This design was run with modified .lib files in place of the original ASAP7 PDK's. Gate delays, capacitances and power were changed (see the excerpt below), so these are not the results of the original ASAP7. The PDK's .lef, .gds and wire RC files are unchanged.

--- src/rtl/ravenoc_pkg.sv ---
// Shared defaults and scheduler state encoding for the NoC TX send path.
package ravenoc_pkg;

    localparam int NumVCDefault         = 3;
    localparam int FlitDataWidthDefault = 32;
    localparam int PktWidthDefault      = 8;

    typedef enum logic {
        IDLE   = 1'b0,
        LOCKED = 1'b1
    } sched_state_t;

endpackage

--- src/rtl/rr_arbiter.sv ---
// Combinational N-way arbiter: round-robin search starting after ptr, or fixed
// priority where the highest requesting index wins.
module rr_arbiter #(
    parameter int N          = 3,
    parameter int RoundRobin = 1,
    localparam int IdxW      = $clog2(N)
) (
    input  logic [N-1:0]    req,
    input  logic [IdxW-1:0] ptr,
    output logic [N-1:0]    grant,
    output logic [IdxW-1:0] grant_idx
);

    logic found;
    int   cand;

    always_comb begin
        grant_idx = '0;
        found     = 1'b0;
        cand      = 0;
        if (RoundRobin != 0) begin
            // Last served VC gets lowest priority next time
            for (int k = 1; k <= N; k++) begin
                cand = int'(ptr) + k;
                if (cand >= N) cand = cand - N;
                if (!found && req[cand]) begin
                    found     = 1'b1;
                    grant_idx = IdxW'(cand);
                end
            end
        end else begin
            for (int i = 0; i < N; i++) begin
                if (req[i]) grant_idx = IdxW'(i);
            end
        end
        grant = '0;
        if (|req) grant[grant_idx] = 1'b1;
    end

endmodule

--- src/rtl/vc_tx_scheduler.sv ---
// Shares the packet-processor send path among per-VC TX FIFOs, holding the
// grant for a whole packet so HEAD/BODY/TAIL flits never interleave.
module vc_tx_scheduler
    import ravenoc_pkg::*;
#(
    parameter int NumVC         = NumVCDefault,
    parameter int FlitDataWidth = FlitDataWidthDefault,
    parameter int PktWidth      = PktWidthDefault,
    parameter int RoundRobin    = 1,
    localparam int IdxW         = $clog2(NumVC)
) (
    input  logic                           clk_axi,
    input  logic                           arst_axi,
    input  logic [NumVC-1:0]               vc_valid_i,
    input  logic [NumVC*FlitDataWidth-1:0] vc_flit_i,
    input  logic [NumVC*PktWidth-1:0]      vc_pkt_sz_i,
    output logic [NumVC-1:0]               vc_ready_o,
    output logic                           pkt_valid_o,
    output logic [FlitDataWidth-1:0]       pkt_flit_o,
    output logic [IdxW-1:0]                pkt_vc_id_o,
    output logic [PktWidth-1:0]            pkt_sz_o,
    input  logic                           pkt_ready_i,
    output logic                           busy_o,
    output logic [IdxW-1:0]                grant_o
);

    sched_state_t         state_ff, state_nxt;
    logic [IdxW-1:0]      grant_ff, grant_nxt;
    logic [IdxW-1:0]      rr_ptr_ff, rr_ptr_nxt;
    logic [PktWidth-1:0]  remaining_ff, remaining_nxt;

    logic [NumVC-1:0]         arb_onehot;
    logic [IdxW-1:0]          arb_idx;
    logic [IdxW-1:0]          sel_idx;
    logic [FlitDataWidth-1:0] sel_flit;
    logic [PktWidth-1:0]      sel_sz;
    logic                     locked;
    logic                     accept;

    rr_arbiter #(
        .N          (NumVC),
        .RoundRobin (RoundRobin)
    ) u_arb (
        .req       (vc_valid_i),
        .ptr       (rr_ptr_ff),
        .grant     (arb_onehot),
        .grant_idx (arb_idx)
    );

    assign locked  = (state_ff == LOCKED);
    assign sel_idx = locked ? grant_ff : arb_idx;

    always_comb begin
        sel_flit = '0;
        sel_sz   = '0;
        for (int i = 0; i < NumVC; i++) begin
            if (sel_idx == IdxW'(i)) begin
                sel_flit = vc_flit_i[i*FlitDataWidth +: FlitDataWidth];
                sel_sz   = vc_pkt_sz_i[i*PktWidth +: PktWidth];
            end
        end
    end

    // Valid is formed from requests only, never from pkt_ready_i
    assign pkt_valid_o = locked ? vc_valid_i[grant_ff] : (|vc_valid_i);
    assign accept      = pkt_valid_o & pkt_ready_i;
    assign pkt_flit_o  = sel_flit;
    assign pkt_vc_id_o = sel_idx;
    assign pkt_sz_o    = locked ? remaining_ff : sel_sz;
    assign busy_o      = locked;
    assign grant_o     = sel_idx;

    always_comb begin
        vc_ready_o = '0;
        if (accept) begin
            if (locked) vc_ready_o[grant_ff] = 1'b1;
            else        vc_ready_o = arb_onehot;
        end
    end

    always_comb begin
        state_nxt     = state_ff;
        grant_nxt     = grant_ff;
        remaining_nxt = remaining_ff;
        rr_ptr_nxt    = rr_ptr_ff;
        case (state_ff)
            IDLE: begin
                if (accept) begin
                    if (sel_sz != '0) begin
                        state_nxt     = LOCKED;
                        grant_nxt     = arb_idx;
                        remaining_nxt = sel_sz;
                    end else begin
                        rr_ptr_nxt = arb_idx;
                    end
                end
            end
            LOCKED: begin
                if (accept) begin
                    remaining_nxt = remaining_ff - PktWidth'(1);
                    if (remaining_ff == PktWidth'(1)) begin
                        state_nxt  = IDLE;
                        rr_ptr_nxt = grant_ff;
                    end
                end
            end
            default: state_nxt = IDLE;
        endcase
    end

    always_ff @(posedge clk_axi or posedge arst_axi) begin
        if (arst_axi) begin
            state_ff     <= IDLE;
            grant_ff     <= '0;
            remaining_ff <= '0;
            rr_ptr_ff    <= '0;
        end else begin
            state_ff     <= state_nxt;
            grant_ff     <= grant_nxt;
            remaining_ff <= remaining_nxt;
            rr_ptr_ff    <= rr_ptr_nxt;
        end
    end

endmodule

--- config.mk ---
export PLATFORM = asap7
export DESIGN_NAME = vc_tx_scheduler
export DESIGN_NICKNAME = d
export VERILOG_FILES = /design/src/rtl/ravenoc_pkg.sv /design/src/rtl/rr_arbiter.sv /design/src/rtl/vc_tx_scheduler.sv
export SDC_FILE = /design/constraint.sdc
export NUM_CORES = 1
export LEC_CHECK = 0
export BC_NLDM_LIB_FILES = /design/modified/asap7sc7p5t_AO_RVT_FF_nldm_211120.lib /design/modified/asap7sc7p5t_INVBUF_RVT_FF_nldm_220122.lib /design/modified/asap7sc7p5t_OA_RVT_FF_nldm_211120.lib /design/modified/asap7sc7p5t_SIMPLE_RVT_FF_nldm_211120.lib /design/modified/asap7sc7p5t_SEQ_RVT_FF_nldm_220123.lib
export BUFFER_PORTS_ARGS = -buffer_cell BUFx3_ASAP7_75t_R
export CAP_MARGIN = 20
export CORE_ASPECT_RATIO = 0.9
export CORE_MARGIN = 1.5
export CORE_UTILIZATION = 46
export CORNER = BC
export CTS_BUF_LIST = BUFx4_ASAP7_75t_R BUFx8_ASAP7_75t_R
export DETAILED_ROUTE_END_ITERATION = 7
export PLACE_DENSITY_LB_ADDON = 0.05
export SETUP_SLACK_MARGIN = 50.0
export SYNTH_ARGS = -nofsm -noshare
export SYNTH_HDL_FRONTEND = slang
export SYNTH_SLANG_ARGS = --single-unit
export TNS_END_PERCENT = 1
--- constraint.sdc ---
# times in ps, capacitances in fF
create_clock -name clk_axi -period 350 [get_ports clk_axi]
set_input_delay 70 -clock clk_axi [delete_from_list [all_inputs] [get_ports clk_axi]]
set_output_delay 70 -clock clk_axi [all_outputs]
set_load 1 [all_outputs]
--- asap7_excerpts/config.mk ---
# Some lines of asap7/config.mk
# A value set with ?= is a default, which the design's own settings replace.
export DONT_USE_CELLS          = *x1p*_ASAP7* *xp*_ASAP7*
export DONT_USE_CELLS          += SDF* ICG*
export IO_PLACER_H             ?= M4
export IO_PLACER_V             ?= M5
export MIN_ROUTING_LAYER       ?= M2
export MIN_CLK_ROUTING_LAYER   ?= M4
export MAX_ROUTING_LAYER       ?= M7
--- asap7_excerpts/tech.lef ---
# Some lines of asap7/lef/asap7_tech_1x_201209.lef
LAYER M1
  TYPE ROUTING ;
  DIRECTION VERTICAL ;
  PITCH 0.036 ;
  WIDTH 0.018 ;
END M1
LAYER M2
  TYPE ROUTING ;
  DIRECTION HORIZONTAL ;
  WIDTH 0.018 ;
  PITCH 0.045 0.036 ;
END M2
LAYER M3
  TYPE ROUTING ;
  DIRECTION VERTICAL ;
  PITCH 0.036 ;
  WIDTH 0.018 ;
END M3
LAYER M4
  TYPE ROUTING ;
  DIRECTION HORIZONTAL ;
  PITCH 0.048 ;
  WIDTH 0.024 ;
END M4
LAYER M5
  TYPE ROUTING ;
  DIRECTION VERTICAL ;
  PITCH 0.048 ;
  WIDTH 0.024 ;
END M5
LAYER M6
  TYPE ROUTING ;
  DIRECTION HORIZONTAL ;
  PITCH 0.064 ;
  WIDTH 0.032 ;
END M6
LAYER M7
  TYPE ROUTING ;
  DIRECTION VERTICAL ;
  PITCH 0.064 ;
  WIDTH 0.032 ;
  TYPE ROUTING ;
  DIRECTION VERTICAL ;
END M7
# Some lines of asap7/lef/asap7sc7p5t_28_R_1x_220121a.lef
SITE asap7sc7p5t
  CLASS CORE ;
  SIZE 0.054 BY 0.270 ;
END asap7sc7p5t
--- asap7_excerpts/setRC.tcl ---
# Some lines of asap7/setRC.tcl
# kohm/um and fF/um, for estimates until the routed wires are extracted.
set_layer_rc -layer M2 -resistance 4.62311E-02 -capacitance 1.84542E-01
set_layer_rc -layer M3 -resistance 3.63251E-02 -capacitance 1.53955E-01
set_layer_rc -layer M4 -resistance 2.03083E-02 -capacitance 1.89434E-01
set_layer_rc -layer M5 -resistance 1.93005E-02 -capacitance 1.71593E-01
set_layer_rc -layer M6 -resistance 1.18619E-02 -capacitance 1.76146E-01
set_layer_rc -layer M7 -resistance 1.25311E-02 -capacitance 1.47030E-01
set_wire_rc -signal -resistance 3.23151E-02 -capacitance 1.73323E-01
set_wire_rc -clock -resistance 5.13971E-02 -capacitance 1.44549E-01
--- asap7_excerpts/modified/cells.lib ---
/* modified .lib: these are not the original PDK's values */
/* An excerpt, not the whole library; the values are the modified ones that the flow read. It holds,
   for a selection of cell families, the type with the most instances after synthesis of the first
   run. It also covers part of the worst setup path after layout of the first run. Delay tables are
   given for some arcs of that path, cut to the rows and columns near its slews and loads. Of an
   arc's conditions, only those that set its delay on the path are kept. Further tables are
   examples, with their first few index points only. All files have the units and conditions of the
   first. Everything else is left out. */
/* /design/modified/asap7sc7p5t_AO_RVT_FF_nldm_211120.lib (modified) */
library (asap7sc7p5t_AO_RVT_FF_nldm_211120) {
  delay_model : table_lookup;
  capacitive_load_unit (1,ff);
  leakage_power_unit : "1pW";
  time_unit : "1ps";
  voltage_unit : "1V";
  nom_voltage : 0.77;
  lu_table_template (delay_template_7x7_x1) {
    variable_1 : input_net_transition;
    variable_2 : total_output_net_capacitance;
  }
  power_lut_template (power_template_7x7_x1) {
    variable_1 : input_transition_time;
    variable_2 : total_output_net_capacitance;
  }
  cell (AO211x2_ASAP7_75t_R) {
    area : 0.23328;
    pin (Y) {
      direction : output;
      function : "(A1 * A2) + (B) + (C)";
      timing () {
        related_pin : "C";
        timing_sense : positive_unate;
        timing_type : combinational;
        when : "(A1 * !A2 * !B)";
        cell_rise (delay_template_7x7_x1) {
          index_1 ("10, 20, 40");
          index_2 ("5.76, 11.52");
          values ( \
            "20.0789, 26.6491", \
            "22.5357, 29.0869", \
            "26.4123, 33.0614" \
          );
        }
      }
    }
    pin (A1) {
      direction : input;
      capacitance : 1.32872;
    }
    pin (A2) {
      direction : input;
      capacitance : 1.25909;
    }
    pin (B) {
      direction : input;
      capacitance : 1.20203;
    }
    pin (C) {
      direction : input;
      capacitance : 1.25561;
    }
  }
  cell (AO21x1_ASAP7_75t_R) {
    area : 0.08748;
    leakage_power () {
      value : 150.908;
    }
    pin (Y) {
      direction : output;
      function : "(A1 * A2) + (B)";
      internal_power () {
        related_pin : "B";
        when : "(!A1 * !A2)";
        rise_power (power_template_7x7_x1) {
          index_1 ("5, 10, 20");
          index_2 ("0.72, 1.44");
          values ( \
            "0.159441, 0.166941", \
            "0.151785, 0.157957", \
            "0.147302, 0.152897" \
          );
        }
      }
    }
    pin (A1) {
      direction : input;
      capacitance : 0.824611;
    }
    pin (A2) {
      direction : input;
      capacitance : 0.84345;
    }
    pin (B) {
      direction : input;
      capacitance : 0.843836;
    }
  }
}
/* /design/modified/asap7sc7p5t_INVBUF_RVT_FF_nldm_220122.lib (modified) */
library (asap7sc7p5t_INVBUF_RVT_FF_nldm_211120) {
  lu_table_template (delay_template_7x7_x1) {
    variable_1 : input_net_transition;
    variable_2 : total_output_net_capacitance;
  }
  cell (BUFx2_ASAP7_75t_R) {
    area : 0.0729;
    leakage_power () {
      value : 113.942;
    }
    pin (Y) {
      direction : output;
      function : "A";
    }
    pin (A) {
      direction : input;
      capacitance : 0.732843;
    }
  }
  cell (BUFx3_ASAP7_75t_R) {
    area : 0.08748;
    pin (Y) {
      direction : output;
      function : "A";
      timing () {
        related_pin : "A";
        timing_sense : positive_unate;
        timing_type : combinational;
        cell_rise (delay_template_7x7_x1) {
          index_1 ("5, 10");
          index_2 ("2.88, 5.76, 11.52");
          values ( \
            "11.4128, 13.9049, 18.4756", \
            "12.7087, 15.1914, 19.7555" \
          );
        }
      }
    }
    pin (A) {
      direction : input;
      capacitance : 0.880762;
    }
  }
  cell (INVx1_ASAP7_75t_R) {
    area : 0.04374;
    leakage_power () {
      value : 39.7918;
    }
    pin (Y) {
      direction : output;
      function : "!A";
      timing () {
        related_pin : "A";
        timing_sense : negative_unate;
        timing_type : combinational;
        cell_fall (delay_template_7x7_x1) {
          index_1 ("10, 20");
          index_2 ("2.88, 5.76");
          values ( \
            "11.4834, 18.1543", \
            "14.5025, 21.4617" \
          );
        }
      }
    }
    pin (A) {
      direction : input;
      capacitance : 0.752088;
    }
  }
}
/* /design/modified/asap7sc7p5t_OA_RVT_FF_nldm_211120.lib (modified) */
library (asap7sc7p5t_OA_RVT_FF_nldm_211120) {
  lu_table_template (delay_template_7x7_x1) {
    variable_1 : input_net_transition;
    variable_2 : total_output_net_capacitance;
  }
  cell (OA21x2_ASAP7_75t_R) {
    area : 0.10206;
    leakage_power () {
      value : 184.693;
    }
    pin (Y) {
      direction : output;
      function : "(A1 * B) + (A2 * B)";
    }
    pin (A1) {
      direction : input;
      capacitance : 0.785313;
    }
    pin (A2) {
      direction : input;
      capacitance : 0.823582;
    }
    pin (B) {
      direction : input;
      capacitance : 0.808128;
    }
  }
  cell (OAI21x1_ASAP7_75t_R) {
    area : 0.11664;
    pin (Y) {
      direction : output;
      function : "(!A1 * !A2) + (!B)";
      timing () {
        related_pin : "A2";
        timing_sense : negative_unate;
        timing_type : combinational;
        cell_rise (delay_template_7x7_x1) {
          index_1 ("10, 20, 40");
          index_2 ("2.88, 5.76");
          values ( \
            "14.9881, 22.6242", \
            "17.4812, 25.1548", \
            "21.3964, 29.9458" \
          );
        }
      }
    }
    pin (A1) {
      direction : input;
      capacitance : 1.5738;
    }
    pin (A2) {
      direction : input;
      capacitance : 1.37023;
    }
    pin (B) {
      direction : input;
      capacitance : 1.75119;
    }
  }
}
/* /design/modified/asap7sc7p5t_SIMPLE_RVT_FF_nldm_211120.lib (modified) */
library (asap7sc7p5t_SIMPLE_RVT_FF_nldm_250407) {
  lu_table_template (delay_template_7x7) {
    variable_1 : input_net_transition;
    variable_2 : total_output_net_capacitance;
  }
  power_lut_template (power_template_7x7) {
    variable_1 : input_transition_time;
    variable_2 : total_output_net_capacitance;
  }
  cell (AND3x1_ASAP7_75t_R) {
    area : 0.08748;
    cell_leakage_power : 95.4338;
    leakage_power () {
      value : 95.4338;
    }
    pin (Y) {
      direction : output;
      function : "(A * B * C)";
      timing () {
        related_pin : "A";
        timing_sense : positive_unate;
        timing_type : combinational;
        cell_rise (delay_template_7x7) {
          index_1 ("5, 10");
          index_2 ("0.72, 1.44");
          values ( \
            "11.0637, 12.8619", \
            "11.9458, 13.7339" \
          );
        }
      }
      internal_power () {
        related_pin : "C";
        rise_power (power_template_7x7) {
          index_1 ("5, 10, 20");
          index_2 ("0.72, 1.44");
          values ( \
            "0.459899, 0.472388", \
            "0.446338, 0.458692", \
            "0.433756, 0.441838" \
          );
        }
      }
    }
    pin (A) {
      direction : input;
      capacitance : 0.712121;
    }
    pin (B) {
      direction : input;
      capacitance : 0.667567;
    }
    pin (C) {
      direction : input;
      capacitance : 0.703505;
    }
  }
  cell (NAND2x1_ASAP7_75t_R) {
    area : 0.08748;
    cell_leakage_power : 127.79;
    leakage_power () {
      value : 127.79;
    }
    pin (Y) {
      direction : output;
      function : "(!A) + (!B)";
    }
    pin (A) {
      direction : input;
      capacitance : 1.24083;
    }
    pin (B) {
      direction : input;
      capacitance : 1.24263;
    }
  }
  cell (NAND2x2_ASAP7_75t_R) {
    area : 0.1458;
    pin (Y) {
      direction : output;
      function : "(!A) + (!B)";
      timing () {
        related_pin : "B";
        timing_sense : negative_unate;
        timing_type : combinational;
        cell_fall (delay_template_7x7) {
          index_1 ("10, 20, 40");
          index_2 ("2.88, 5.76");
          values ( \
            "10.3984, 14.2541", \
            "12.8369, 17.7598", \
            "15.7867, 22.3267" \
          );
        }
      }
    }
    pin (A) {
      direction : input;
      capacitance : 2.41395;
    }
    pin (B) {
      direction : input;
      capacitance : 2.55502;
    }
  }
  cell (NOR2x1_ASAP7_75t_R) {
    area : 0.08748;
    cell_leakage_power : 57.7999;
    leakage_power () {
      value : 57.7999;
    }
    pin (Y) {
      direction : output;
      function : "(!A * !B)";
      timing () {
        related_pin : "A";
        timing_sense : negative_unate;
        timing_type : combinational;
        cell_rise (delay_template_7x7) {
          index_1 ("5, 10, 20");
          index_2 ("0.72, 1.44");
          values ( \
            "5.21697, 6.66946", \
            "6.15405, 7.6529", \
            "7.36131, 9.14835" \
          );
        }
      }
    }
    pin (A) {
      direction : input;
      capacitance : 1.48164;
    }
    pin (B) {
      direction : input;
      capacitance : 1.5017;
    }
  }
  cell (OR3x1_ASAP7_75t_R) {
    area : 0.08748;
    cell_leakage_power : 141.245;
    leakage_power () {
      value : 141.245;
    }
    pin (Y) {
      direction : output;
      function : "(A) + (B) + (C)";
      timing () {
        related_pin : "A";
        timing_sense : positive_unate;
        timing_type : combinational;
        cell_rise (delay_template_7x7) {
          index_1 ("5, 10, 20");
          index_2 ("0.72, 1.44, 2.88");
          values ( \
            "8.88712, 10.7388, 14.2096", \
            "10.1391, 11.9931, 15.4705", \
            "11.8491, 13.7299, 17.2549" \
          );
        }
      }
    }
    pin (A) {
      direction : input;
      capacitance : 0.647158;
    }
    pin (B) {
      direction : input;
      capacitance : 0.607055;
    }
    pin (C) {
      direction : input;
      capacitance : 0.639805;
    }
  }
  cell (TIEHIx1_ASAP7_75t_R) {
    area : 0.04374;
    cell_leakage_power : 1.05511;
    leakage_power () {
      value : 1.05511;
    }
    pin (H) {
      direction : output;
      function : "1";
    }
  }
}
/* /design/modified/asap7sc7p5t_SEQ_RVT_FF_nldm_220123.lib (modified) */
library (asap7sc7p5t_SEQ_RVT_FF_nldm_220123) {
  lu_table_template (delay_template_7x7) {
    variable_1 : input_net_transition;
    variable_2 : total_output_net_capacitance;
  }
  power_lut_template (passive_power_template_7x1) {
    variable_1 : input_transition_time;
  }
  cell (DFFASRHQNx1_ASAP7_75t_R) {
    area : 0.37908;
    leakage_power () {
      value : 299.353;
    }
    pin (QN) {
      direction : output;
      function : "IQN";
      timing () {
        related_pin : "CLK";
        timing_sense : non_unate;
        timing_type : rising_edge;
        cell_rise (delay_template_7x7) {
          index_1 ("5, 10");
          index_2 ("0.72, 1.44, 2.88");
          values ( \
            "28.4468, 31.1664, 35.6552", \
            "29.6134, 32.3408, 36.8317" \
          );
        }
      }
    }
    pin (CLK) {
      direction : input;
      capacitance : 0.523278;
      internal_power () {
        when : "(!D * !RESETN * !SETN * !QN)";
        rise_power (passive_power_template_7x1) {
          index_1 ("5, 10, 20");
          values ( \
            "0.291015, 0.286804, 0.282726" \
          );
        }
      }
    }
    pin (D) {
      direction : input;
      capacitance : 0.648366;
    }
    pin (RESETN) {
      direction : input;
      capacitance : 0.835025;
    }
    pin (SETN) {
      direction : input;
      capacitance : 1.21104;
    }
    ff (IQN,IQNN) {
      clear : "!SETN";
      clocked_on : "CLK";
      next_state : "!D";
      preset : "!RESETN";
    }
  }
}
The following results are with the modified .lib, not the original.
# Word level (Yosys, flattened, before mapping)
# Index checks and enable logic that the tools add are counted.
# Widths: inputs -> output; s select.
op_classes:
  bitwise_logic: 2
  n_lt_le_gt_ge: 10
  n_eq_ne: 8
  n_addsub: 7
  n_reduce_logical: 12
  mux: 49
ops:
  columns: ["op", "count"]
  rows:
  - ["$mux 32", 6]
  - ["$ge 32x3->1 const B", 3]
  - ["$lt 32x4->1 const B", 3]
  - ["$sub 32x3->32 const B", 3]
  - ["$mux 8", 7]
  - ["$mux 1", 16]
  - ["$mux 2", 8]
  - ["$pmux 8 s2", 1]
  - ["$mux 3", 3]
  - ["$bmux 1 s2", 4]
  - ["$eq 8x1->1 const B", 1]
  - ["$reduce_bool 8->1", 1]
  - ["$sub 8x1->8 const B", 1]
  - ["$add 2x2->3 const B", 2]
  - ["$lt 2x3->1 const B", 2]
  - ["$ne 2x2->1 const B", 3]
  - ["$reduce_and 3->1", 2]
  - ["$demux 1 s2", 2]
  - ["$ge 2x1->1 const B", 2]
  - ["$logic_and 1x1->1", 4]
  - ["$ne 2x1->1 const B", 2]
  - ["$pmux 2 s2", 1]
  - ["$reduce_and 4->1", 1]
  - ["$add 2x1->3 const B", 1]
  - ["other kinds (8)", 9]
totals:
  out_inout_bits: 49
  regBits: 13

# Longest topological paths before layout
# Gate-level depths: netlist of the first run.
logic_depth:
  word_depth: 22
  ltp_mapped: 10

# Hierarchy
# From an unflattened synthesis of the first run, not the netlist that was laid out.
unflattened:
  hier_cells: 299
  area_unflattened_um2: 32.688
modules_own_cells:
  columns: ["module", "area_per_inst_um2", "n_inst", "seq_area_each_um2", "cells_per_inst"]
  rows:
  - ["vc_tx_scheduler", 31.405, 1, 4.928, 285]
  - ["rr_arbiter", 1.283, 1, 0.000, 14]

# Least setup slack after synthesis of the first run
# Ideal clock, no wire load.
synth_path:
  kind: "input port to output port"
  startpoint: "input port vc_valid_i[1]"
  endpoint: "output port pkt_flit_o[21]"
  arrival_time_ps: 224.4
  setup_slack_ps: 55.6
  cell_stages: 8
  t_required_ps: 280.0
  path_cell_list: "INVx1 -> OAI21x1 -> AO211x2 -> NAND2x1 -> BUFx2 -> BUFx2 -> AO21x1 -> AO32x1"
synth_between:
  elab_chain_len: 15
  elab_cells_between_ends: 25
  cone_classes: "eq/ne (2); mux (18); reduce/logical (5)"
synth_lines:
  columns: ["item", "line_no", "rtl"]
  rows:
  - ["start, declared", "vc_tx_scheduler.sv:14", "input logic [NumVC-1:0] vc_valid_i,"]
  - ["$bmux 1 s2", "rr_arbiter.sv:26", "if (!found && req[cand]) begin"]
  - ["$mux 1 (not written as such) (2 in series)", "rr_arbiter.sv:26", null]
  - ["$mux 1", "rr_arbiter.sv:26", null]
  - ["$logic_not 1->1", "rr_arbiter.sv:26", null]
  - ["$logic_and 1x1->1", "rr_arbiter.sv:26", null]
  - ["$mux 1", "rr_arbiter.sv:26", null]
  - ["$logic_not 1->1", "rr_arbiter.sv:26", null]
  - ["$logic_and 1x1->1", "rr_arbiter.sv:26", null]
  - ["$mux 2 *", "rr_arbiter.sv:26", null]
  - ["$mux 2 *", "vc_tx_scheduler.sv:51", "assign sel_idx = locked ? grant_ff : arb_idx;"]
  - ["net grant_o[1]", "vc_tx_scheduler.sv:24", "output logic [IdxW-1:0] grant_o"]
  - ["$logic_not 2->1", "vc_tx_scheduler.sv:57", "if (sel_idx == IdxW'(i)) begin"]
  - ["$mux 32 (2 in series)", "vc_tx_scheduler.sv:57", null]
  - ["$mux 32 *", "vc_tx_scheduler.sv:57", null]
  - ["end, declared", "vc_tx_scheduler.sv:19", "output logic [FlitDataWidth-1:0] pkt_flit_o,"]
# The timed path passes the listed nets; every way through them passes the cells marked *. The select of a mux whose other input is x is not followed.

# Worst setup path in the final report of the first run
layout_path:
  startpoint: "input port vc_valid_i[1]"
  endpoint: "output port pkt_flit_o[11]"
layout_between:
  elab_chain_len: 15
  elab_cells_between_ends: 25
  cone_classes: "eq/ne (2); mux (18); reduce/logical (5)"
layout_lines:
  columns: ["item", "line_no"]
  rows:
  - ["$bmux 1 s2", "rr_arbiter.sv:26"]
  - ["$mux 1 (not written as such) (2 in series)", "rr_arbiter.sv:26"]
  - ["$mux 1", "rr_arbiter.sv:26"]
  - ["$logic_not 1->1", "rr_arbiter.sv:26"]
  - ["$logic_and 1x1->1", "rr_arbiter.sv:26"]
  - ["$mux 1", "rr_arbiter.sv:26"]
  - ["$logic_not 1->1", "rr_arbiter.sv:26"]
  - ["$logic_and 1x1->1", "rr_arbiter.sv:26"]
  - ["$mux 2 *", "rr_arbiter.sv:26"]
  - ["$mux 2 *", "vc_tx_scheduler.sv:51"]
  - ["$logic_not 2->1", "vc_tx_scheduler.sv:57"]
  - ["$mux 32 (2 in series)", "vc_tx_scheduler.sv:57"]
  - ["$mux 32 *", "vc_tx_scheduler.sv:57"]
# Every way passes the cells marked *; elsewhere a longest branch is shown, timed or not. The select of a mux whose other input is x is not followed.

# The excerpt's cells in the synthesized netlist of the first run
synth_cells_by_type:
  columns: ["cell", "count", "area_um2"]
  rows:
  - ["AO21x1", 48, 4.199]
  - ["AND3x1", 44, 3.849]
  - ["BUFx2", 30, 2.187]
  - ["INVx1", 26, 1.137]
  - ["OA21x2", 16, 1.633]
  - ["DFFASRHQNx1", 13, 4.928]
  - ["NAND2x1", 12, 1.050]
  - ["NOR2x1", 6, 0.525]
  - ["OR3x1", 4, 0.350]
  - ["AO211x2", 3, 0.700]
  - ["OAI21x1", 3, 0.350]
  - ["NAND2x2", 1, 0.146]
  - ["BUFx3", 1, 0.087]
  - ["TIEHIx1", 1, 0.044]
  - ["other types (20)", 106, 13.137]
  - ["all cells", 314, 34.321]

# Worst setup path after layout of the first run, arc by arc
# With extracted wires. A load is pins plus wire; the timer also models wire resistance, so a delay can differ from the table's value at that load.
layout_path_start:
  kind: "input port to output port"
  input_arrival_ps: 70.0
layout_arcs:
  columns: ["cell", "arc", "edges", "wire_delay_in_ps", "input_slew_ps", "load_cap_fF", "cell_delay_ps", "out_arrival_ps"]
  rows:
  - ["BUFx3", "A->Y", "rise->rise", 0.1, 0.2, 4.45, 11.4, 81.4]
  - ["INVx1", "A->Y", "rise->fall", 0.4, 10.8, 2.95, 11.8, 93.6]
  - ["OAI21x1", "A2->Y", "fall->rise", 0.2, 17.4, 4.73, 21.6, 115.4]
  - ["AO211x2", "C->Y", "rise->rise", 0.3, 38.4, 7.99, 27.9, 143.6]
  - ["NAND2x2", "B->Y", "rise->fall", 1.4, 25.5, 2.92, 13.7, 158.6]
  - ["BUFx6f", "A->Y", "fall->fall", 0.2, 17.7, 9.67, 15.6, 174.4]
  - ["BUFx6f", "A->Y", "fall->fall", 2.0, 12.9, 15.84, 16.6, 193.1]
  - ["AO21x1", "A2->Y", "fall->fall", 1.8, 16.8, 0.88, 14.2, 209.0]
  - ["AO32x1", "A3->Y", "fall->fall", 0.1, 6.7, 1.16, 19.6, 228.7]
  - ["BUFx3", "A->Y", "fall->fall", 0.2, 9.4, 1.33, 11.5, 240.4]
layout_path_end:
  arrival_time_ps: 240.6
  t_required_ps: 280.0
  setup_slack_ps: 39.4

The following results are with the modified .lib, not the original.
==> results of run 1 <==
==> registers in the layout (all words and copies together), names as in the netlist <==
signal / flops
busy_o: 1
rr_ptr_ff: 2
remaining_ff: 8
grant_ff: 2
==> routing by layer <==
metal	up-vias	GRT usage, %	wire, um
M1	1594	-	-
M2	2201	25.9	447
M3	443	21.2	592
M4	107	5.25	222
M5	0	6.03	119
M6	0	0	0
M7	-	0	0
==> what timing repair did <==
action	CTS	global route
resized for setup	16	0
gates cloned	4	0
setup buffers	13	1
pin swaps	9	2
setup endpoints to repair	41	42
==> power groups by stage <==
| stage | registers, uW | clock network [uW] | logic, uW |
|---|---|---|---|
| floorplan | 30.5 | 0 | 14.0 |
| global placement | 30.5 | 0 | 55.0 |
| detailed placement | 30.5 | 0 | 55.3 |
| CTS | 29.8 | 39.8 | 55.9 |
| global route | 29.7 | 42.5 | 58.1 |
| finish | 29.8 | 39.8 | 56.2 |
==> stage by stage <==
step / area, sq um / utilization, % / std cells / hold slack (ps)
final: 53.6 / 75.4 / 557 / 43.4
after global routing: 53.6 / 75.4 / 557 / 44.7
after CTS: 53.5 / 75.3 / 556 / 42.5
after detailed placement: 50.3 / 70.9 / 535 / 40.8
after global placement: 50.3 / 70.9 / 535 / 41.3
after floorplan: 34.8 / - / 326 / 38.5
==> logic make-up after synthesis <==
family | after synthesis | share of synthesized area (%)
AOI/OAI and AO/OA | 145 | 48.9
DFF | 13 | 14.4
and+or+nand+nor | 95 | 25.6
buffers and inverters | 60 | 11.0
other | 1 | 0.127
==> worst register-to-register path: stages, from the launching register on <==
cell	delay [ps]
DFFASRHQNx1	40
INVx4	9
OA211x2	30
OR4x2	38
BUFx3	17
BUFx3	12
BUFx4f	18
AND2x2	21
OA222x2	24
AND5x2	20
AO21x1	23
OA22x2	19
==> worst paths after layout <==
kind                       slack, ps           from               to
setup / recovery                  39  vc_valid_i[1]   pkt_flit_o[11]
setup reg to reg                  73   rr_ptr_ff[0]  remaining_ff[7]
hold / removal                    43    grant_ff[1]      grant_ff[1]
hold reg to reg                   43    grant_ff[1]      grant_ff[1]
max in group asynchronous        276       arst_axi  remaining_ff[7]
min in group asynchronous         58       arst_axi     rr_ptr_ff[1]
==> synth_stat cells, types with 5 or more instances <==
cell type	instances
AO21x1	48
AO32x1	37
BUFx2	30
AND3x1	44
NOR2x1	6
NAND2x1	12
INVx1	26
AOI21x1	8
OA21x2	16
AND2x2	14
AOI221x1	5
AO221x1	9
DFFASRHQNx1	13
==> cell type report <==
type / instances / area, sq um / share of cell area, %
Tie cell: 13 / 0.569 / 1.06
Sequential cell: 13 / 4.93 / 9.20
Clock inverter: 1 / 0.0583 / 0.109
Clock buffer: 3 / 0.306 / 0.572
Multi-Input combinational cell: 241 / 26.7 / 49.8
Timing Repair Buffer: 201 / 18.1 / 33.8
Inverter: 27 / 1.24 / 2.31
Tap cell: 58 / 1.69 / 3.16
==> impl_metrics.json, run 1 <==
{
  "grt_pass1_wl_um": 2090,
  "mostFrequentLayoutCells": "BUFx3 (189), AO21x1 (48), AND3x1 (44)",
  "clk_pin_slew_ps": 12,
  "final_common_cell": "BUFx3",
  "intPower_uw": 85.4,
  "path_delay_family": "compound AO/OA/AOI/OAI gates",
  "clk_latency_ps": 33,
  "hold_class": "reg2reg",
  "drive_gt1_share_pct": 52.7,
  "cp-end-kind": "output port",
  "max_slew.worst_pin.slew_ps": 87.7,
  "postCtsHoldBufs": 0,
  "power_uw": 126,
  "grt_max_degree": 42,
  "viasPerCell": 7.80,
  "yosys-top-cells-area": "DFFASRHQNx1 (14%), AO32x1 (13%), AO21x1 (12%)",
  "yosysTopAreaCell": "DFFASRHQNx1",
  "power_frac_seq_pct": 23.7,
  "power_density_nw_per_um2": 2350,
  "slowest_stage": "AO211x2",
  "p_switching_uw": 40.2,
  "pin_count": 175,
  "swShare_pct": 32.0,
  "p_clk_share_pct": 31.6,
  "first_pass_iters": 4,
  "p_leak_uw": 0.0612,
  "drc_errors": 0,
  "core_sq_um": 71.0,
  "overflow": 0,
  "clock_path_buffers": 2,
  "ys_seq_area_share_pct": 14.4,
  "area_delta_synth_final_pct": 56.1,
  "synth_cell_types": 34,
  "final.period_utilization_pct": 88.7,
  "diodes": 0,
  "cp_max_fo": 16,
  "cts_made_buffers": 3,
  "drv_slew": 0,
  "start_util_pct": 48.3,
  "cts_sinks": 13,
  "post-place-ws_ps": 33.8,
  "reg2regPathDepth": 11,
  "chipWidth_um": 12.1,
  "layout_min_cycle_time_ps": 311,
  "via_count": 4345,
  "yosys.area.top_type_share_pct": 14.4,
  "fin_skew_ps": 1.96,
  "final_net_count": 626,
  "place_congestion": 0.575,
  "drtIter0Drc": 187,
  "grt_pass1_vias": 3945,
  "vdd_ir_drop_max_uv": 988,
  "status": "complete, no violations",
  "critPathBufInv": 5,
  "wire_per_inst_um": 2.48,
  "io_buffers": 174,
  "detail-route-antenna-nets": 0,
  "rsz0062_at_grt": "true",
  "n_fill_cell": 403,
  "die_y_um": 11.2,
  "relSlewSlack_pct": 72.6,
  "dp_hpwl_um": 1070,
  "final.setup.worst_slack_ps": 39.4,
  "hold_depth": 1,
  "setup_viol": 0,
  "syn_inst": 314,
  "synth_flop_cell": "DFFASRHQNx1",
  "synth_area_per_cell_sq_um": 0.109,
  "cp_cell_sequence": "BUFx3 -> INVx1 -> OAI21x1 -> AO211x2 -> NAND2x2 -> BUFx6f -> BUFx6f -> AO21x1 -> AO32x1 -> BUFx3",
  "final.setup.tns_ps": 0,
  "cts_root_buf": "BUFx4",
  "ys_ff_latch": 13,
  "maxCapViolations": 0,
  "rows": 29,
  "cp.depth": 10,
  "cts_tree": "built",
  "finalWirelength_um": 1380,
  "comb_power_share_pct": 44.7,
  "hold_viol_final": 0,
  "path_class": "in2out",
  "critPathMaxStageDelay_ps": 28,
  "required_ps": 280,
  "track_usage_pct": 11.9,
  "yosysWarnings": 1,
  "die-area_sq_um": 136,
  "htreeDepth": 1,
  "crit_arrival_ps": 241,
  "ys_async_sr_fraction_pct": 100,
  "cp-start-kind": "input port",
  "netlist_area_sq_um": 34.3,
  "max_freq_mhz": 3220
}
Power figures use the tool's default switching activity.
==> run 2, diff against run 1 <==
Settings changed: BUFFER_PORTS_ARGS -buffer_cell BUFx3_ASAP7_75t_R to default, CORE_UTILIZATION 46 to 55, DONT_BUFFER_PORTS from default to 1.
The following results are with the modified .lib, not the original.
==> run 2 against run 1 <==
Against the previous run:
- clock-buffer cell count is 1 higher
- hold slack worse by 1.6 ps
- clock skew is 0.54 ps lower
- die area is 12% lower
==> impl_metrics.json, run 2 (synthesis results as in run 1) <==
{
  "largest_reg_flops": 8,
  "cts_sinks": 13,
  "htreeDepth": 1,
  "swShare_pct": 31.0,
  "cts_made_buffers": 3,
  "cts_root_buf": "BUFx4",
  "required_ps": 280,
  "finalWirelength_um": 1140,
  "power_uw": 88.2,
  "n_fill_cell": 364,
  "dp_hpwl_um": 894,
  "drv_slew": 0,
  "cp-start-kind": "flip-flop",
  "place_congestion": 0.609,
  "intPower_uw": 60.8,
  "slowest_stage": "DFFASRHQNx1",
  "comb_power_share_pct": 16.9,
  "use_m2_pct": 22.1,
  "io_buffers": 0,
  "die_y_um": 10.5,
  "top_register": "remaining_ff",
  "fin_skew_ps": 1.42,
  "reg2regPathDepth": 9,
  "vdd_ir_drop_max_uv": 775,
  "p_switching_uw": 27.3,
  "drive_gt1_share_pct": 24.8,
  "core_sq_um": 60.2,
  "diodes": 0,
  "wire_per_inst_um": 3.07,
  "overflow": 0,
  "r2r_slack_ps": 85,
  "hold_depth": 1,
  "crit_arrival_ps": 232,
  "drc_errors": 0,
  "busiest_layer": "M2",
  "postCtsHoldBufs": 0,
  "maxCapViolations": 0,
  "clock_path_buffers": 2,
  "via_count": 3545,
  "final.period_utilization_pct": 86.2,
  "hold_class": "reg2reg",
  "cts_tree": "built",
  "detail-route-antenna-nets": 0,
  "reg_top3": "remaining_ff x8, grant_ff x2, rr_ptr_ff x2",
  "first_pass_iters": 4,
  "path_class": "reg2out",
  "status": "complete, no violations",
  "chipWidth_um": 11.3,
  "area_delta_synth_final_pct": 6.67,
  "cp-end-kind": "output port",
  "start_util_pct": 57.0,
  "viasPerCell": 9.53,
  "final_net_count": 445,
  "die-area_sq_um": 119,
  "rsz0062_at_grt": "true",
  "m3_usage_pct": 18.6,
  "hold_viol_final": 0,
  "final.setup.worst_slack_ps": 48.4,
  "setup_viol": 0,
  "power_density_nw_per_um2": 2410,
  "grt_pass1_vias": 3068,
  "critPathMaxStageDelay_ps": 40,
  "post-place-ws_ps": 57.3,
  "rows": 27,
  "p_clk_share_pct": 49.3,
  "layout_min_cycle_time_ps": 302,
  "placedInstanceArea_sq_um": 34.8,
  "track_usage_pct": 10.9,
  "pin_count": 175,
  "mostFrequentLayoutCells": "AO21x1 (48), AND3x1 (44), AO32x1 (37)",
  "clk_latency_ps": 32,
  "final_common_cell": "AO21x1",
  "max_slew.worst_pin.slew_ps": 84.9,
  "grt_max_degree": 42,
  "p_leak_uw": 0.0417,
  "drtIter0Drc": 88,
  "final_area_sq_um": 36.6,
  "grtUsagem4_pct": 7.03,
  "clk_pin_slew_ps": 11,
  "max_freq_mhz": 3320,
  "cp_max_fo": 10,
  "post-route-util_pct": 60.8,
  "relSlewSlack_pct": 73.5,
  "final.setup.tns_ps": 0,
  "grt_pass1_wl_um": 1670,
  "power_frac_seq_pct": 33.8,
  "cp_cell_sequence": "INVx4 -> OA211x2 -> OR4x2 -> BUFx10 -> AND5x1 -> AO221x1 -> OA21x2"
}
==> run 2: area by class of cell <==
cell class | instances | area, sq um | area share (%)
tie | 13 | 0.569 | 1.55
sequential | 13 | 4.93 | 13.5
clock buffer | 4 | 0.408 | 1.12
inverter | 27 | 1.25 | 3.42
multi-input combinational | 240 | 25.7 | 70.2
tap | 54 | 1.57 | 4.30
timing repair buffer | 21 | 2.19 | 5.97
==> run 2: worst paths after layout <==
path / from / to
min in group asynchronous: arst_axi / remaining_ff[0]
max reg2reg: rr_ptr_ff[0] / remaining_ff[5]
min reg2reg: busy_o / busy_o
max: rr_ptr_ff[0] / pkt_sz_o[3]
min: busy_o / busy_o
max in group asynchronous: arst_axi / grant_ff[1]
==> run 2: worst max-delay path: cells and delay by family, from the launching register on <==
| family | cells | cell delay [ps] |
|---|---|---|
| AO/OA/AOI/OAI | 3 | 74 |
| flip-flops | 1 | 40 |
| buffers and inverters | 2 | 28 |
| AND/OR/NAND/NOR | 2 | 52 |
==> run 2: repair_timing <==
action	in CTS	in global routing
endpoints found under the setup margin	42	4
gates resized for setup	6	3
setup buffers	8	3
pin swaps	1	1
cloned	1	1
==> run 2: metrics by stage <==
stage	std cells	hold WS, ps
finish	372	41.8
global route	372	41.6
CTS	368	40.5
detailed placement	355	41.6
global placement	355	42.0
floorplan	326	38.5
==> run 2: per-layer routing <==
metal	up-vias	part of all wire, %	wire, um
M1	1229	-	-
M5	0	11	125
M2	1771	30	338
M4	104	19	215
M3	441	40	462
M7	-	0	0
M6	0	0	0
==> run 2: power groups by stage <==
stage / Combinational (uW) / Sequential (uW) / Clock [uW]
floorplan: 14.0 / 30.5 / 0
global placement: 14.7 / 30.5 / 0
detailed placement: 14.7 / 30.5 / 0
CTS: 14.7 / 29.8 / 43.3
global route: 15.5 / 29.8 / 44.8
finish: 14.9 / 29.8 / 43.5
==> run 3, diff against run 2 <==
Settings changed: ABC_AREA from default to 1.
The following results are with the modified .lib, not the original.
==> run 3 against run 2 <==
Against the previous run:
- clock power is 0.9% higher
- critical path depth is 4 higher
- register-to-register slack worse by 25 ps
- core utilization is 2.0 points higher
- power grew to 11 times the previous value
- first-iteration DRC count is 40% higher
- cell count is 0.27% higher
- area after synthesis is 1.4% lower
- sequential share of layout area is 0.33 points lower
- non-clock buffer count is 5 higher
- global-route usage is 0.57 points lower
- cell area is 2.5% higher
- largest power group is now combinational cells
==> impl_metrics.json, run 3 <==
{
  "path_class": "reg2out",
  "grt_pass1_wl_um": 1560,
  "synth_cell_types": 29,
  "vdd_ir_drop_max_uv": 4330,
  "track_usage_pct": 10.3,
  "yosys-top-cells-area": "AND3x1 (18%), DFFASRHQNx1 (15%), AO221x1 (14%)",
  "path_delay_family": "simple AND/OR/NAND/NOR gates",
  "overflow": 0,
  "netlist_area_sq_um": 33.8,
  "drc_errors": 0,
  "ys_seq_area_share_pct": 14.6,
  "holdWs_ps": 40.7,
  "cp-end-kind": "output port",
  "io_buffers": 0,
  "slowest_stage": "DFFASRHQNx1",
  "largest_reg_flops": 8,
  "via_count": 3077,
  "clk_latency_ps": 32,
  "grt_max_degree": 33,
  "cts_tree": "built",
  "required_ps": 280,
  "top_layer_used": "M5",
  "maxCapViolations": 0,
  "cp-start-kind": "flip-flop",
  "final_net_count": 446,
  "cts_sinks": 13,
  "wl_m2_um": 325,
  "core_sq_um": 59.8,
  "critPathBufInv": 2,
  "yosys.area.top_type_share_pct": 18.1,
  "ys_ff_latch": 13,
  "pin_count": 175,
  "crit_top_cell": "AND2x4",
  "mostFrequentLayoutCells": "AND3x1 (70), NOR2x1 (37), AO221x1 (32)",
  "reg_top3": "remaining_ff x8, grant_ff x2, rr_ptr_ff x2",
  "chipWidth_um": 11.3,
  "r2r_slack_ps": 60,
  "power_density_nw_per_um2": 25600,
  "cts_made_buffers": 3,
  "top_register": "remaining_ff",
  "ys_async_sr_fraction_pct": 100,
  "viasPerCell": 8.25,
  "rows": 27,
  "cp_max_fo": 14,
  "yosysTopAreaCell": "AND3x1",
  "rsz0062_at_grt": "true",
  "max_slew.worst_pin.slew_ps": 87.1,
  "place_congestion": 0.565,
  "route.m3.wl_um": 415,
  "synth.most_common_cell": "AND3x1",
  "syn_inst": 299,
  "detail-route-antenna-nets": 0,
  "final_common_cell": "AND3x1",
  "cp_cell_sequence": "BUFx3 -> AND2x4 -> OAI21x1 -> AND2x4 -> AND3x4 -> NOR2x2 -> AND2x4 -> AOI21x1 -> BUFx3 -> NOR2x1 -> AO221x1",
  "fin_skew_ps": 1.51,
  "area_delta_synth_final_pct": 10.9,
  "layout_min_cycle_time_ps": 317,
  "die_y_um": 10.4,
  "synth_flop_cell": "DFFASRHQNx1",
  "hold_class": "reg2reg",
  "clk_pin_slew_ps": 12,
  "first_pass_iters": 4,
  "dp_hpwl_um": 847,
  "htreeDepth": 1,
  "diodes": 0,
  "final.period_utilization_pct": 90.6,
  "drtIter0Drc": 123,
  "yosysWarnings": 1,
  "critPathMaxStageDelay_ps": 37,
  "dr_wl_m4_um": 185,
  "max_freq_mhz": 3150,
  "drive_gt1_share_pct": 25.4,
  "grt_pass1_vias": 2862,
  "wire_per_inst_um": 2.79,
  "status": "complete, no violations",
  "p_leak_uw": 0.0342,
  "hold_viol_final": 0,
  "finalWirelength_um": 1040,
  "crit_arrival_ps": 247,
  "n_fill_cell": 337,
  "drv_slew": 0,
  "start_util_pct": 56.6,
  "clock_path_buffers": 2,
  "die-area_sq_um": 118,
  "synth_area_per_cell_sq_um": 0.113,
  "relSlewSlack_pct": 72.8,
  "final.setup.tns_ps": 0,
  "cts_root_buf": "BUFx4",
  "setup_viol": 0,
  "synth_common_cells": "AND3x1 (70), NOR2x1 (38), AO221x1 (32)"
}
## run 3: cell types whose count changed in the layout (fill, tap and decap cells not counted), moves of 7 or more
cell and change:
NAND2x1 -7, OA21x2 -12, NOR2x2 +9, AO21x1 -35
AO221x1 +23, NOR2x1 +31, AO32x1 -36, NOR3x1 +14
AND3x1 +26, AND2x4 +7
## run 3: metrics by stage
step	total power [uW]	area, sq um	setup slack, ps	cells	utilization (%)
floorplan	833	34.9	47.4	311	-
global placement	860	34.8	41.1	349	58.1
detailed placement	862	34.8	40.2	349	58.1
CTS	962	37.5	34.2	373	62.7
global route	995	37.5	25.0	373	62.7
finish	959	37.5	33.0	373	62.7
## run 3: layer usage
layer  vias to the layer above  global-route usage (%)
M1                        1112                       -
M2                        1513                    21.1
M3                         339                    18.0
M4                         113                    7.17
M5                           0                    4.66
M6                           0                       0
M7                           -                       0
## run 3: area by class of cell
type | count | area, sq um | share of cell area, %
Timing Repair Buffer | 26 | 2.52 | 6.72
Inverter | 25 | 1.30 | 3.46
Tap cell | 54 | 1.57 | 4.19
Multi-Input combinational cell | 238 | 26.2 | 69.9
Clock buffer | 4 | 0.408 | 1.09
Sequential cell | 13 | 4.93 | 13.1
Tie cell | 13 | 0.569 | 1.51
## run 3: worst register-to-register path: stages, from the launching register on
cell	delay, ps
DFFASRHQNx1	37
BUFx3	17
AND2x4	11
OAI21x1	17
AND2x4	13
AND3x4	14
NOR2x2	8
AND2x4	12
AOI21x1	14
BUFx3	22
AND3x1	17
NOR3x1	10
AND2x2	13
AND2x4	9
AND3x4	18
NOR2x2	16
INVx6	15
AND2x4	14
NOR2x2	4
## run 3: timing repair
| action | CTS | global route |
|---|---|---|
| gates resized for setup | 13 | 0 |
| pin swaps | 8 | 1 |
| hold buffers | 0 | 0 |
| gates cloned | 5 | 0 |
| setup buffers | 15 | 0 |
| endpoints found under the setup margin | 47 | 42 |
## run 3: path summary, 6_finish.rpt
check / cells after the start / end / start
max: 11 / pkt_flit_o[29] / rr_ptr_ff[0]
min: 1 / remaining_ff[1] / remaining_ff[1]
max reg2reg: 18 / remaining_ff[0] / rr_ptr_ff[0]
min reg2reg: 1 / remaining_ff[1] / remaining_ff[1]
max in group asynchronous: 1 / busy_o / arst_axi
min in group asynchronous: 1 / rr_ptr_ff[1] / arst_axi
## run 3: kinds of logic after synthesis
family	Yosys count	share of synthesized area (%)
other	1	0.129
XOR/XNOR	2	0.948
buffers and inverters	49	9.82
AND/OR/NAND/NOR	166	49.3
flip-flops	13	14.6
AO/OA/AOI/OAI	68	25.2
## run 3: report_power, final
| part | switching, uW | total, uW | internal (uW) |
|---|---|---|---|
| Combinational | 428 | 809 | 381 |
| Clock | 20.7 | 43.9 | 23.2 |
| Sequential | 34.2 | 106 | 72.1 |
| Total | 483 | 959 | 476 |
